<file path="config.mk">
export PLATFORM = ihp-sg13g2
export DESIGN_NAME = term_inject_arb
export DESIGN_NICKNAME = d
export VERILOG_FILES = /design/src/rtl/router_arb_pkg.sv /design/src/rtl/rr_arbiter.sv /design/src/rtl/term_inject_arb.sv
export SDC_FILE = /design/constraint.sdc
export NUM_CORES = 1
export LEC_CHECK = 0
export ABC_AREA = 1
export BUFFER_PORTS_ARGS = -buffer_cell sg13g2_buf_2
export CORE_UTILIZATION = 45
export CTS_BUF_LIST = sg13g2_buf_16
export CTS_CLUSTER_DIAMETER = 80
export DETAILED_ROUTE_END_ITERATION = 10
export PLACE_DENSITY = 0.82
export SYNTH_ARGS = -nofsm -noshare
export SYNTH_HDL_FRONTEND = slang
export SYNTH_SLANG_ARGS = --single-unit
export TNS_END_PERCENT = 30
</file>
<file path="constraint.sdc">
create_clock -name clk -period 5.17 [get_ports clk]
set_input_delay 1.034 -clock clk [delete_from_list [all_inputs] [get_ports clk]]
set_output_delay 1.034 -clock clk [all_outputs]
set_load 0.005 [all_outputs]
</file>
<file path="src/rtl/router_arb_pkg.sv">
// ----------------------------------------------------------------------------
// router_arb_pkg
//   Packet header field layout, injection FSM state type and the
//   self-address test used by term_inject_arb.
//   Field offsets count down from the packet MSB, so the header decode does
//   not depend on the packet width.
// ----------------------------------------------------------------------------
package router_arb_pkg;

   // Header field widths
   localparam int NXT_JMP_W = 8;
   localparam int ROW_W     = 4;
   localparam int COL_W     = 4;
   localparam int MODE_W    = 1;

   // Header field offsets, measured down from the packet MSB
   localparam int NXT_JMP_OFS = 0;
   localparam int ROW_OFS     = NXT_JMP_OFS + NXT_JMP_W;
   localparam int COL_OFS     = ROW_OFS + ROW_W;
   localparam int MODE_OFS    = COL_OFS + COL_W;

   // Header span: the top HDR_W bits of any packet
   localparam int HDR_W = MODE_OFS + MODE_W;

   typedef enum logic {
      IDLE = 1'b0,
      SEND = 1'b1
   } arb_state_t;

   // pkt is the packet header (its top HDR_W bits).
   function automatic logic is_self(input logic [HDR_W-1:0] pkt,
                                    input logic [ROW_W-1:0] row,
                                    input logic [COL_W-1:0] col);
      return (pkt[HDR_W-1-ROW_OFS -: ROW_W] == row) &&
             (pkt[HDR_W-1-COL_OFS -: COL_W] == col);
   endfunction

endpackage

</file>
<file path="src/rtl/rr_arbiter.sv">
// ----------------------------------------------------------------------------
// rr_arbiter
//   Combinational round-robin priority rotator. The search starts at the
//   requester just above ptr and wraps, so ptr is the most recent winner.
// Ports:
//   req     in  N   request vector
//   ptr     in  IW  last granted index
//   en      in  1   grant enable; when low no grant is issued
//   gnt     out N   one-hot grant
//   gnt_idx out IW  index of the winner (0 when no request)
//   any     out 1   a grant is issued this cycle
// ----------------------------------------------------------------------------
module rr_arbiter #(
   parameter  int N  = 4,
   localparam int IW = (N > 1) ? $clog2(N) : 1
) (
   input  logic [N-1:0]  req,
   input  logic [IW-1:0] ptr,
   input  logic          en,
   output logic [N-1:0]  gnt,
   output logic [IW-1:0] gnt_idx,
   output logic          any
);

   logic          found;
   logic [IW-1:0] idx;

   always_comb begin
      found   = 1'b0;
      gnt_idx = '0;
      idx     = '0;
      for (int i = 1; i <= N; i++) begin
         idx = IW'((int'(ptr) + i) % N);
         if (!found && req[idx]) begin
            found   = 1'b1;
            gnt_idx = idx;
         end
      end
   end

   assign any = en & found;

   genvar gi;
   generate
      for (gi = 0; gi < N; gi++) begin : g_gnt
         assign gnt[gi] = any && (gnt_idx == IW'(gi));
      end
   endgenerate

endmodule

</file>
<file path="src/rtl/term_inject_arb.sv">
// ----------------------------------------------------------------------------
// term_inject_arb
//   Shares one mesh terminal input among NUM_REQ local packet sources with
//   round-robin arbitration. A granted packet is held on the router port
//   until popin. Self-addressed packets are accepted and discarded. A
//   watchdog flags packets stuck in SEND, and sent/dropped packets are
//   counted with saturating counters.
// Ports:
//   clk            in   clock
//   reset          in   asynchronous active-low reset
//   req_vld        in   per-requester packet valid
//   req_data       in   per-requester packet
//   req_rdy        out  per-requester accept (combinational, one-hot, IDLE only)
//   data_out_i_in  out  packet to router terminal
//   pndng_i_in     out  packet pending to router
//   popin          in   router consumed the packet
//   grant_id       out  source of the packet currently held
//   busy           out  high while in SEND
//   timeout_err    out  sticky watchdog flag
//   clear_err      in   synchronous clear of timeout_err
//   sent_cnt       out  packets popped by router (saturating)
//   drop_cnt       out  self-addressed packets dropped (saturating)
// ----------------------------------------------------------------------------
module term_inject_arb
   import router_arb_pkg::*;
#(
   parameter int pckg_sz     = 32,
   parameter int NUM_REQ     = 4,
   parameter int ROW_ID      = 0,
   parameter int COL_ID      = 1,
   parameter int TIMEOUT_CYC = 64,
   parameter int CNT_W       = 16
) (
   input  logic                             clk,
   input  logic                             reset,
   input  logic [NUM_REQ-1:0]               req_vld,
   input  logic [NUM_REQ-1:0][pckg_sz-1:0]  req_data,
   output logic [NUM_REQ-1:0]               req_rdy,
   output logic [pckg_sz-1:0]               data_out_i_in,
   output logic                             pndng_i_in,
   input  logic                             popin,
   output logic [$clog2(NUM_REQ)-1:0]       grant_id,
   output logic                             busy,
   output logic                             timeout_err,
   input  logic                             clear_err,
   output logic [CNT_W-1:0]                 sent_cnt,
   output logic [CNT_W-1:0]                 drop_cnt
);

   localparam int GW   = $clog2(NUM_REQ);
   localparam int WD_W = (TIMEOUT_CYC > 0) ? $clog2(TIMEOUT_CYC + 1) : 1;
   // Watchdog value on the cycle before it reaches the timeout
   localparam logic [WD_W-1:0] WD_LAST = (TIMEOUT_CYC > 0) ? WD_W'(TIMEOUT_CYC - 1) : '0;
   localparam logic [ROW_W-1:0] MY_ROW = ROW_W'(ROW_ID);
   localparam logic [COL_W-1:0] MY_COL = COL_W'(COL_ID);

   arb_state_t          state_reg, state_next;
   logic [GW-1:0]       rr_ptr_reg;
   logic [GW-1:0]       grant_id_reg;
   logic [pckg_sz-1:0]  data_reg;
   logic                pndng_reg;
   logic [WD_W-1:0]     wd_reg;
   logic                err_reg;
   logic [CNT_W-1:0]    sent_reg;
   logic [CNT_W-1:0]    drop_reg;

   logic [NUM_REQ-1:0]  arb_gnt;
   logic [GW-1:0]       win_idx;
   logic                win_any;
   logic [pckg_sz-1:0]  win_data;
   logic                win_self;
   logic                pop_evt;
   logic                wd_hit;

   rr_arbiter #(.N(NUM_REQ)) u_rr (
      .req     (req_vld),
      .ptr     (rr_ptr_reg),
      .en      (state_reg == IDLE),
      .gnt     (arb_gnt),
      .gnt_idx (win_idx),
      .any     (win_any)
   );

   assign win_data = req_data[win_idx];
   assign win_self = is_self(win_data[pckg_sz-1 -: HDR_W], MY_ROW, MY_COL);
   assign pop_evt  = (state_reg == SEND) && popin;
   // Fires only on the edge the watchdog reaches the limit; once saturated
   // it stays quiet, so a later clear_err is honoured.
   assign wd_hit   = (TIMEOUT_CYC != 0) && (state_reg == SEND) && !popin &&
                     (wd_reg == WD_LAST);

   always_comb begin
      state_next = state_reg;
      case (state_reg)
         IDLE: if (win_any && !win_self) state_next = SEND;
         SEND: if (popin)                state_next = IDLE;
         default:                        state_next = IDLE;
      endcase
   end

   always_ff @(posedge clk or negedge reset) begin
      if (!reset) begin
         state_reg    <= IDLE;
         rr_ptr_reg   <= GW'(NUM_REQ - 1);
         grant_id_reg <= '0;
         data_reg     <= '0;
         pndng_reg    <= 1'b0;
         wd_reg       <= '0;
         err_reg      <= 1'b0;
         sent_reg     <= '0;
         drop_reg     <= '0;
      end else begin
         state_reg <= state_next;

         if (win_any) begin
            rr_ptr_reg   <= win_idx;
            grant_id_reg <= win_idx;
            if (win_self) begin
               if (drop_reg != '1) drop_reg <= drop_reg + CNT_W'(1);
            end else begin
               data_reg  <= win_data;
               pndng_reg <= 1'b1;
            end
         end

         if (pop_evt) begin
            pndng_reg <= 1'b0;
            wd_reg    <= '0;
            if (sent_reg != '1) sent_reg <= sent_reg + CNT_W'(1);
         end else if ((TIMEOUT_CYC != 0) && (state_reg == SEND) &&
                      (wd_reg != WD_LAST + WD_W'(1))) begin
            wd_reg <= wd_reg + WD_W'(1);
         end

         if (wd_hit)         err_reg <= 1'b1;
         else if (clear_err) err_reg <= 1'b0;
      end
   end

   assign req_rdy       = arb_gnt;
   assign data_out_i_in = data_reg;
   assign pndng_i_in    = pndng_reg;
   assign grant_id      = grant_id_reg;
   assign busy          = (state_reg == SEND);
   assign timeout_err   = err_reg;
   assign sent_cnt      = sent_reg;
   assign drop_cnt      = drop_reg;

endmodule

</file>
Yosys cells after proc, flatten, opt, wreduce, memory -nomap -nowiden
Cells that the tools add are included.
{"block": "word_totals", "register_bits": 78, "latch_bits": 0, "ram_bits": 0, "romBits": 0, "inputBits": 136, "output_inout_bits": 73, "word_cells": 88, "mem_count": 0}
{"block": "op_classes", "add_sub_neg": 7, "multipliers": 0, "div": 0, "magnitude_cmp": 5, "eq_ne": 9, "n_shift": 0, "n_mux": 28, "bitwise_logic": 3, "n_reduce_logical": 27}
{"operator": "32-bit binary-select mux with 2-bit select", "count": 1}
{"operator": "16-bit by 1-bit adder with 16-bit output (second input constant)", "count": 2}
{"operator": "32-bit 2-to-1 mux", "count": 1}
{"operator": "16-bit != test (second input constant)", "count": 2}
{"operator": "2-bit by 3-bit less-than comparator with 1-bit output (second input constant)", "count": 5}
{"operator": "1-bit 2-to-1 mux", "count": 15}
{"operator": "7-bit 2-to-1 mux", "count": 2}
{"operator": "1-bit logical AND", "count": 13}
{"operator": "1-bit binary-select mux with 2-bit select", "count": 4}
{"operator": "2-bit 2-to-1 mux", "count": 4}
{"operator": "7-bit by 1-bit adder with 7-bit output (second input constant)", "count": 1}
{"operator": "7-bit by 6-bit equality test with 1-bit output (second input constant)", "count": 1}
{"operator": "7-bit != test (second input constant)", "count": 1}
{"operator": "2-bit AND reduction", "count": 3}
{"operator": "2-bit nonzero test", "count": 3}
{"operator": "1-bit zero test", "count": 5}
{"operator": "2-bit by 1-bit adder with 2-bit output (second input constant)", "count": 2}
{"operator": "2-bit adder (second input constant)", "count": 2}
{"operator": "2-bit equality test (second input constant)", "count": 2}
{"operator": "4-bit by 1-bit equality test with 1-bit output (second input constant)", "count": 1}
{"operator": "4-bit zero test", "count": 1}
{"operator": "3-bit AND reduction", "count": 1}
{"operator": "2-bit by 1-bit equality test with 1-bit output (second input constant)", "count": 1}
{"operator": "2-bit zero test", "count": 1}
{"operator": "other kinds (4)", "count": 5}

Logic depth before layout (Yosys ltp)
Gate-level depths: netlist of run 1.
{"block": "logic_depth", "word_depth": 21, "ltp_mapped": 22, "mapped_depth_nobuf": 19}

By module
Synthesis of run 1 repeated with hierarchy kept, for this count alone.
{"block": "hier_totals", "cells_unflattened": 668, "area_unflattened_um2": 9050.1}
{"module": "term_inject_arb", "instances": 1, "cells_per_inst": 608, "area_each_um2": 8511.2, "seq_area_each_um2": 3821.1}
{"module": "rr_arbiter", "instances": 1, "cells_per_inst": 60, "area_each_um2": 538.9, "seq_area_each_um2": 0.0}

Worst setup path before layout of run 1
Ideal clock, no wire load.
{"block": "synth_path", "path_type": "input port to output port", "from": "input port req_vld[0]", "to": "output port req_rdy[1]", "arrival_time_ps": 1743, "required_ps": 4136, "setup_slack_ps": 2393, "cell_stages": 10, "path_buffers": 2, "path_cell_list": "inv_1 > nand2_1 > nand2_1 > nand2_1 > inv_1 > a21oi_1 > buf_2 > inv_1 > buf_1 > nor3_1"}
{"block": "synth_between", "elab_chain_len": 14, "word_cells_on_any_way": 25}
{"element": "start, declared", "line_no": "term_inject_arb.sv:36", "source": "input logic [NUM_REQ-1:0] req_vld,"}
{"element": "1-bit binary-select mux with 2-bit select", "line_no": "rr_arbiter.sv:34", "source": "if (!found && req[idx]) begin"}
{"element": "1-bit 2-to-1 mux (not written as such)", "line_no": "rr_arbiter.sv:34"}
{"element": "1-bit 2-to-1 mux", "line_no": "rr_arbiter.sv:34"}
{"element": "1-bit zero test", "line_no": "rr_arbiter.sv:34"}
{"element": "1-bit logical AND", "line_no": "rr_arbiter.sv:34"}
{"element": "1-bit 2-to-1 mux", "line_no": "rr_arbiter.sv:34"}
{"element": "1-bit zero test", "line_no": "rr_arbiter.sv:34"}
{"element": "1-bit logical AND", "line_no": "rr_arbiter.sv:34"}
{"element": "1-bit 2-to-1 mux", "line_no": "rr_arbiter.sv:34"}
{"element": "1-bit zero test", "line_no": "rr_arbiter.sv:34"}
{"element": "1-bit logical AND", "line_no": "rr_arbiter.sv:34"}
{"element": "2-bit 2-to-1 mux / 1-bit 2-to-1 mux (equally long branches)", "line_no": "rr_arbiter.sv:34"}
{"element": "2-bit by 1-bit equality test with 1-bit output / 1-bit AND (equally long branches)", "line_no": "rr_arbiter.sv:46, rr_arbiter.sv:41"}
{"element": "1-bit logical AND *", "line_no": "rr_arbiter.sv:46", "source": "assign gnt[gi] = any && (gnt_idx == IW'(gi));"}
{"element": "end, declared", "line_no": "term_inject_arb.sv:38", "source": "output logic [NUM_REQ-1:0] req_rdy,"}
Every way passes the cells marked *; elsewhere a longest branch is shown, timed or not. The select of a mux whose other input is x is not followed.

Worst setup path in the final report of run 1
{"block": "layout_path", "from": "input port req_vld[3]", "to": "register data_reg[29], in the netlist data_out_i_in[29]"}
{"block": "layout_between", "elab_chain_len": 18, "word_cells_on_any_way": 30}
{"element": "1-bit binary-select mux with 2-bit select", "line_no": "rr_arbiter.sv:34"}
{"element": "1-bit 2-to-1 mux (not written as such)", "line_no": "rr_arbiter.sv:34"}
{"element": "1-bit 2-to-1 mux", "line_no": "rr_arbiter.sv:34"}
{"element": "1-bit zero test", "line_no": "rr_arbiter.sv:34"}
{"element": "1-bit logical AND", "line_no": "rr_arbiter.sv:34"}
{"element": "1-bit 2-to-1 mux", "line_no": "rr_arbiter.sv:34"}
{"element": "1-bit zero test", "line_no": "rr_arbiter.sv:34"}
{"element": "1-bit logical AND", "line_no": "rr_arbiter.sv:34"}
{"element": "(+2 left out)"}
{"element": "1-bit logical AND", "line_no": "rr_arbiter.sv:34"}
{"element": "2-bit 2-to-1 mux", "line_no": "rr_arbiter.sv:34"}
{"element": "32-bit binary-select mux with 2-bit select", "line_no": "term_inject_arb.sv:84", "source": "assign win_data = req_data[win_idx];"}
{"element": "32-bit 2-to-1 mux (not written as such)", "line_no": "term_inject_arb.sv:84"}
{"element": "4-bit by 1-bit equality test with 1-bit output / 4-bit zero test (equally long branches)", "line_no": "router_arb_pkg.sv:35, router_arb_pkg.sv:34"}
{"element": "1-bit logical AND", "line_no": "router_arb_pkg.sv:34", "source": "return (pkt[HDR_W-1-ROW_OFS -: ROW_W] == row) &&"}
{"element": "1-bit NOT (no source line)"}
{"element": "2-bit AND reduction (no source line)"}
{"element": "end signal, assigned", "line_no": "term_inject_arb.sv:121", "source": "data_reg <= win_data;"}
{"element": "end, declared", "line_no": "term_inject_arb.sv:60", "source": "logic [pckg_sz-1:0] data_reg;"}
Several ways; a longest one is shown, not always the timed one. The select of a mux whose other input is x is not followed.
A chain may end at the register's enable or synchronous reset.

==> results.json, run 1 <==
{
  "groute.usage.overall_pct": 9.42,
  "final_max_slew_viol_count": 0,
  "final_worst_path_cycle_share_pct": 65.8,
  "nets_finish": 997,
  "nWellTaps": 0,
  "drc_errors_left": 0,
  "postSynthCellCount": 614,
  "row_count": 35,
  "clock_pin_slew_on_the_worst_setup_and_hold_paths_ns": 0.02,
  "number_of_max_fanout_violations_in_the_final_report": 1,
  "rsz0062_at_grt": "no",
  "cpMostUsedCell": "sg13g2_nand2_1",
  "fmaxAchievable_mhz": 294,
  "cts.root.buffer_cell": "sg13g2_buf_16",
  "ant_nets": 0,
  "yosys_warnings": 1,
  "largest_reg_flops": 32,
  "placed_cells_incl_taps": 842,
  "final_cell_mix": "sg13g2_buf_2 (208), sg13g2_nand2_1 (127), sg13g2_dfrbpq_1 (78)",
  "area.growth.synth_to_final_pct": 31.8,
  "finalSetupTns_ns": 0,
  "die_area_um2": 29600,
  "netlist_top_cells_area": "sg13g2_dfrbpq_1 (45%), sg13g2_nand2_1 (11%), sg13g2_a22oi_1 (6.3%)",
  "core_region_area_um2": 18000,
  "dieHeight_um": 172,
  "number_of_resized_instances_in_the_post_cts_repair_step": 0,
  "tritoncts_clock_tree": "done",
  "end_kind": "flop",
  "transition_at_the_pin_with_the_smallest_max_transition_slack_ns": 0.385,
  "cts-buffers-inserted": 17,
  "finish.cell_count_without_fillers": 861,
  "violated_checks": "max-fanout violations",
  "hold_class": "flop to flop",
  "cts_buffer_depth": 2,
  "routedWlPerCell_um": 24.7,
  "ir_worst_vdd_v": 0.00519,
  "leakagePower_nw": 502,
  "post-cts-setup-buffer-count": 0,
  "htree_num_levels": 4,
  "wl_um": 21200,
  "post_route_skew_ns": 0.00380,
  "worstPathRequired_ns": 5.25,
  "drv.max_cap_violation_count": 0,
  "vias": 4782,
  "placement.io_buffers": 208,
  "final_period_minus_worst_setup_slack_ns": 3.40,
  "ctsHoldBuffers": 0,
  "grt_max_degree": 17,
  "insertedDiodeCount": 0,
  "pwr_density_cell_nw_per_um2": 297,
  "cpMaxStageDelayCell": "sg13g2_buf_1",
  "initial_antenna_violation_count": 0,
  "detail_route.vias_per_cell": 5.55,
  "fraction_of_final_layout_cells_with_drive_strength_greater_than_1_pct": 29.8,
  "vias_in_the_first_global_route": 4942,
  "worst-path-max-fanout": 8,
  "grt_use_metal2_pct": 22.8,
  "gp_routability_congestion": 0.593,
  "grt.overflow.total": 0,
  "run_status": "finished, violations left",
  "metal3_usage_pct": 15.6,
  "path_class": "input port to flop",
  "worst-endpoint-arrival_ns": 3.48,
  "synth.largest_area_cell": "sg13g2_dfrbpq_1",
  "seq_area_frac_synth_pct": 45.3,
  "postSynthNetCount": 750,
  "hpwl_um": 17400,
  "clk-insertion-delay-late_ns": 0.21,
  "post_synth_num_cell_types": 28,
  "grt_util_metal4_pct": 0,
  "dr.first_iter.drc_count": 215,
  "netlist_area_um2": 8440,
  "ys_ff_latch": 78,
  "grt_pass1_wl_um": 31800,
  "report.final.setup_viol": 0,
  "drt_pass1_iterations": 4,
  "startpoint_type": "input port",
  "clock-sinks": 78,
  "io_pins": 209,
  "grt-busiest-layer": "Metal2",
  "synth.avg_cell_area_um2": 13.7,
  "yosysTopAreaCellShare_pct": 45.3,
  "worst_path_largest_cell_delay_ns": 0.20,
  "initial_core_util_pct": 46.8,
  "floorplan.die.width_um": 172,
  "max_slew_margin_pct": 84.6,
  "finalHoldViolations": 0,
  "mostFrequentLayoutCell": "sg13g2_buf_2"
}
[synth_stat cells, drive strengths merged]
| cell | instances |
|---|---|
| nor2b | 31 |
| nand2b | 3 |
| o21ai | 37 |
| nor4 | 2 |
| a21oi | 13 |
| a21o | 5 |
| xnor2 | 7 |
| a22oi | 49 |
| nor3 | 21 |
| xor2 | 7 |
| dfrbpq | 78 |
| buf | 30 |
| nor2 | 75 |
| nand4 | 20 |
| and2 | 1 |
| nand3b | 1 |
| nand3 | 15 |
| inv | 75 |
| nand2 | 144 |
[path summary, 6_finish.rpt]
check	startpoint	slack (ns)	cells after the start	end
worst max-delay path	req_vld[3]	1.77	25	data_out_i_in[29]$_DFFE_PN0P_
worst min-delay path	data_out_i_in[15]$_DFFE_PN0P_	0.30	2	data_out_i_in[15]$_DFFE_PN0P_
worst max register to register	rr_ptr_reg[0]$_DFFE_PN1P_	2.20	26	data_out_i_in[29]$_DFFE_PN0P_
worst min register to register	data_out_i_in[15]$_DFFE_PN0P_	0.30	2	data_out_i_in[15]$_DFFE_PN0P_
max in group asynchronous	reset	2.94	6	drop_cnt[11]$_DFFE_PN0P_
min in group asynchronous	reset	1.06	1	data_out_i_in[29]$_DFFE_PN0P_
[logic make-up (layout without fill, tap and decap cells)]
group,Yosys count,in the layout,share of synthesized area (%)
compound gates,104,104,12.4
buf+inv,105,352,9.05
xor+xnor,14,14,2.41
simple gates,313,313,30.8
flops,78,78,45.3
[power by group]
part	switching, mW	internal [mW]
clock	0.201	0.475
sequential	0.0767	1.10
combinational	0.920	0.532
total	1.20	2.11
[worst max-delay path, delay by kind of cell]
family / cells / cell delay, ns
buffers and inverters: 8 / 1.22
AND/OR/NAND/NOR: 16 / 1.18
AO/OA/AOI/OAI: 1 / 0.05
[metal layers]
| metal | vias to the layer above | routed length (µm) |
|---|---|---|
| Metal1 | 2559 | - |
| Metal3 | 44 | 10200 |
| Metal5 | - | 10 |
| Metal4 | 4 | 148 |
| Metal2 | 2175 | 10900 |
[per-stage QoR]
stage	cell area [µm²]	power [mW]	setup slack (ns)	util, %	hold WS (ns)
6_report	11100	3.30	1.77	61.7	0.296
5_1_grt	11100	3.53	1.43	61.7	0.316
4_1_cts	11100	3.31	1.78	61.7	0.299
3_5_place_dp	10300	2.62	1.56	57.3	0.290
3_3_place_gp	10300	2.60	1.69	57.3	0.283
2_1_floorplan	8440	2.14	2.39	-	0.272
[layout make-up]
class,instances,area (µm²)
inverters,75,414
repair buffers,258,2250
clock inverters,2,10.9
multi-input cells,431,3850
clock buffers,17,771
fillers,992,6910
flip-flops and latches,78,3820
No activity file was read; power rests on OpenSTA's default activity.
==> run 2: changes to the inputs <==
==> constraint.sdc (replaced) <==
create_clock -name clk -period 3.4 [get_ports clk]
set_input_delay 0.68 -clock clk [delete_from_list [all_inputs] [get_ports clk]]
set_output_delay 0.68 -clock clk [all_outputs]
set_load 0.005 [all_outputs]
==> results.json, run 2 (synthesis gave the netlist of run 1 again) <==
{
  "report.final.setup_viol": 0,
  "rsz0062_at_grt": "no",
  "wl_metal2_um": 10700,
  "grt_pass1_wl_um": 31800,
  "cts.root.buffer_cell": "sg13g2_buf_16",
  "nets_finish": 1000,
  "grt.overflow.total": 0,
  "die_area_um2": 29600,
  "detail_route.vias_per_cell": 5.52,
  "vias_in_the_first_global_route": 4873,
  "detailed_routed_wire_length_on_metal4_um": 249,
  "end_kind": "flop",
  "clk-insertion-delay-late_ns": 0.21,
  "routedWlPerCell_um": 24.1,
  "final_max_slew_viol_count": 0,
  "design_area_um2": 11100,
  "area.growth.synth_to_final_pct": 32.1,
  "dr.first_iter.drc_count": 205,
  "grt_max_degree": 17,
  "drt_pass1_iterations": 4,
  "transition_at_the_pin_with_the_smallest_max_transition_slack_ns": 0.428,
  "floorplan.die.width_um": 172,
  "pwr_density_cell_nw_per_um2": 450,
  "dieHeight_um": 172,
  "finalHoldViolations": 0,
  "groute.usage.overall_pct": 9.37,
  "vias": 4769,
  "nWellTaps": 0,
  "number_of_resized_instances_in_the_post_cts_repair_step": 0,
  "number_of_max_fanout_violations_in_the_final_report": 1,
  "wl_um": 20900,
  "path_class": "input port to flop",
  "tritoncts_clock_tree": "done",
  "finalSetupTns_ns": 0,
  "core_region_area_um2": 18000,
  "mostFrequentLayoutCell": "sg13g2_buf_2",
  "final_cell_mix": "sg13g2_buf_2 (209), sg13g2_nand2_1 (127), sg13g2_dfrbpq_1 (78)",
  "worst-path-max-fanout": 8,
  "io_pins": 209,
  "ctsHoldBuffers": 0,
  "hold_class": "flop to flop",
  "htree_num_levels": 4,
  "placement.io_buffers": 208,
  "insertedDiodeCount": 0,
  "dpl-instance-area_um2": 10400,
  "leakagePower_nw": 506,
  "cts-buffers-inserted": 17,
  "final_worst_path_cycle_share_pct": 79.0,
  "ir_worst_vdd_v": 0.0127,
  "max_slew_margin_pct": 82.9,
  "initial_core_util_pct": 46.8,
  "post_route_skew_ns": 0.00446,
  "fraction_of_final_layout_cells_with_drive_strength_greater_than_1_pct": 29.9,
  "filler_cell_count": 964,
  "largest_reg_flops": 32,
  "drv.max_cap_violation_count": 0,
  "worst-endpoint-arrival_ns": 2.78,
  "ant_nets": 0,
  "post-cts-setup-buffer-count": 0,
  "violated_checks": "max-fanout violations",
  "worstPathRequired_ns": 3.49,
  "hpwl_um": 17200,
  "initial_antenna_violation_count": 0,
  "run_status": "finished, violations left",
  "detailroute.wirelength.metal3_um": 9870,
  "clock_pin_slew_on_the_worst_setup_and_hold_paths_ns": 0.02,
  "drc_errors_left": 0,
  "fmaxAchievable_mhz": 372,
  "gp_routability_congestion": 0.591,
  "cts_buffer_depth": 2,
  "final_period_minus_worst_setup_slack_ns": 2.69,
  "clock-sinks": 78,
  "startpoint_type": "input port",
  "row_count": 35
}
==> run 2: final cells by class <==
type                            instances  area, µm²  share of cell area (%)
Clock buffer                           17        771                    6.92
Clock inverter                          2       10.9                  0.0977
Inverter                               75        414                    3.71
Multi-Input combinational cell        431       3850                    34.6
Sequential cell                        78       3820                    34.3
Timing Repair Buffer                  261       2270                    20.4
==> run 2: metrics by stage <==
step / utilization, % / hold slack [ns] / power [mW] / setup WS (ns) / instances
after floorplan: - / 0.272 / 3.25 / 1.25 / 614
after global placement: 57.5 / 0.279 / 3.96 / 0.635 / 845
after detailed placement: 57.5 / 0.288 / 3.99 / 0.532 / 845
after CTS: 61.8 / 0.294 / 5.03 / 0.752 / 864
after global routing: 61.8 / 0.313 / 5.37 / 0.446 / 864
final: 61.8 / 0.292 / 5.01 / 0.713 / 864
==> run 2: layer usage <==
| metal | global-route usage (%) | part of all wire (%) |
|---|---|---|
| Metal3 | 15.7 | 47 |
| Metal2 | 22.4 | 51 |
| Metal4 | 0 | 1.2 |
| Metal5 | 0 | 0.096 |
==> run 2: worst paths after layout <==
path,startpoint,end,slack [ns],depth (start not counted)
max,req_vld[3],pndng_i_in$_DFFE_PN0P_,0.71,22
min,data_out_i_in[5]$_DFFE_PN0P_,data_out_i_in[5]$_DFFE_PN0P_,0.29,2
max reg2reg,rr_ptr_reg[0]$_DFFE_PN1P_,pndng_i_in$_DFFE_PN0P_,0.80,23
min reg2reg,data_out_i_in[5]$_DFFE_PN0P_,data_out_i_in[5]$_DFFE_PN0P_,0.29,2
max in group asynchronous,reset,drop_cnt[3]$_DFFE_PN0P_,1.99,4
min in group asynchronous,reset,timeout_err$_DFFE_PN0P_,0.71,1
==> run 2: critical path, stage by stage <==
cell            delay (ns)
sg13g2_buf_2          0.06
sg13g2_nand2_1        0.04
sg13g2_nand2_1        0.10
sg13g2_nor2_2         0.12
sg13g2_nand2_1        0.08
sg13g2_nand2_1        0.04
sg13g2_nand2_1        0.06
sg13g2_nand2_1        0.05
sg13g2_nand2_2        0.10
sg13g2_buf_1          0.16
sg13g2_nand2_2        0.05
sg13g2_buf_1          0.15
sg13g2_nor2b_1        0.06
sg13g2_nor2_1         0.06
sg13g2_nand2_1        0.10
sg13g2_nor2_1         0.08
sg13g2_nand2_1        0.08
sg13g2_nor2_2         0.12
sg13g2_nor2_2         0.09
sg13g2_buf_1          0.17
sg13g2_buf_1          0.17
sg13g2_a21o_1         0.13
==> run 2: where the power goes <==
group          internal, mW  switching [mW]
Clock                 0.722           0.301
Combinational         0.815            1.39
Sequential             1.67           0.114
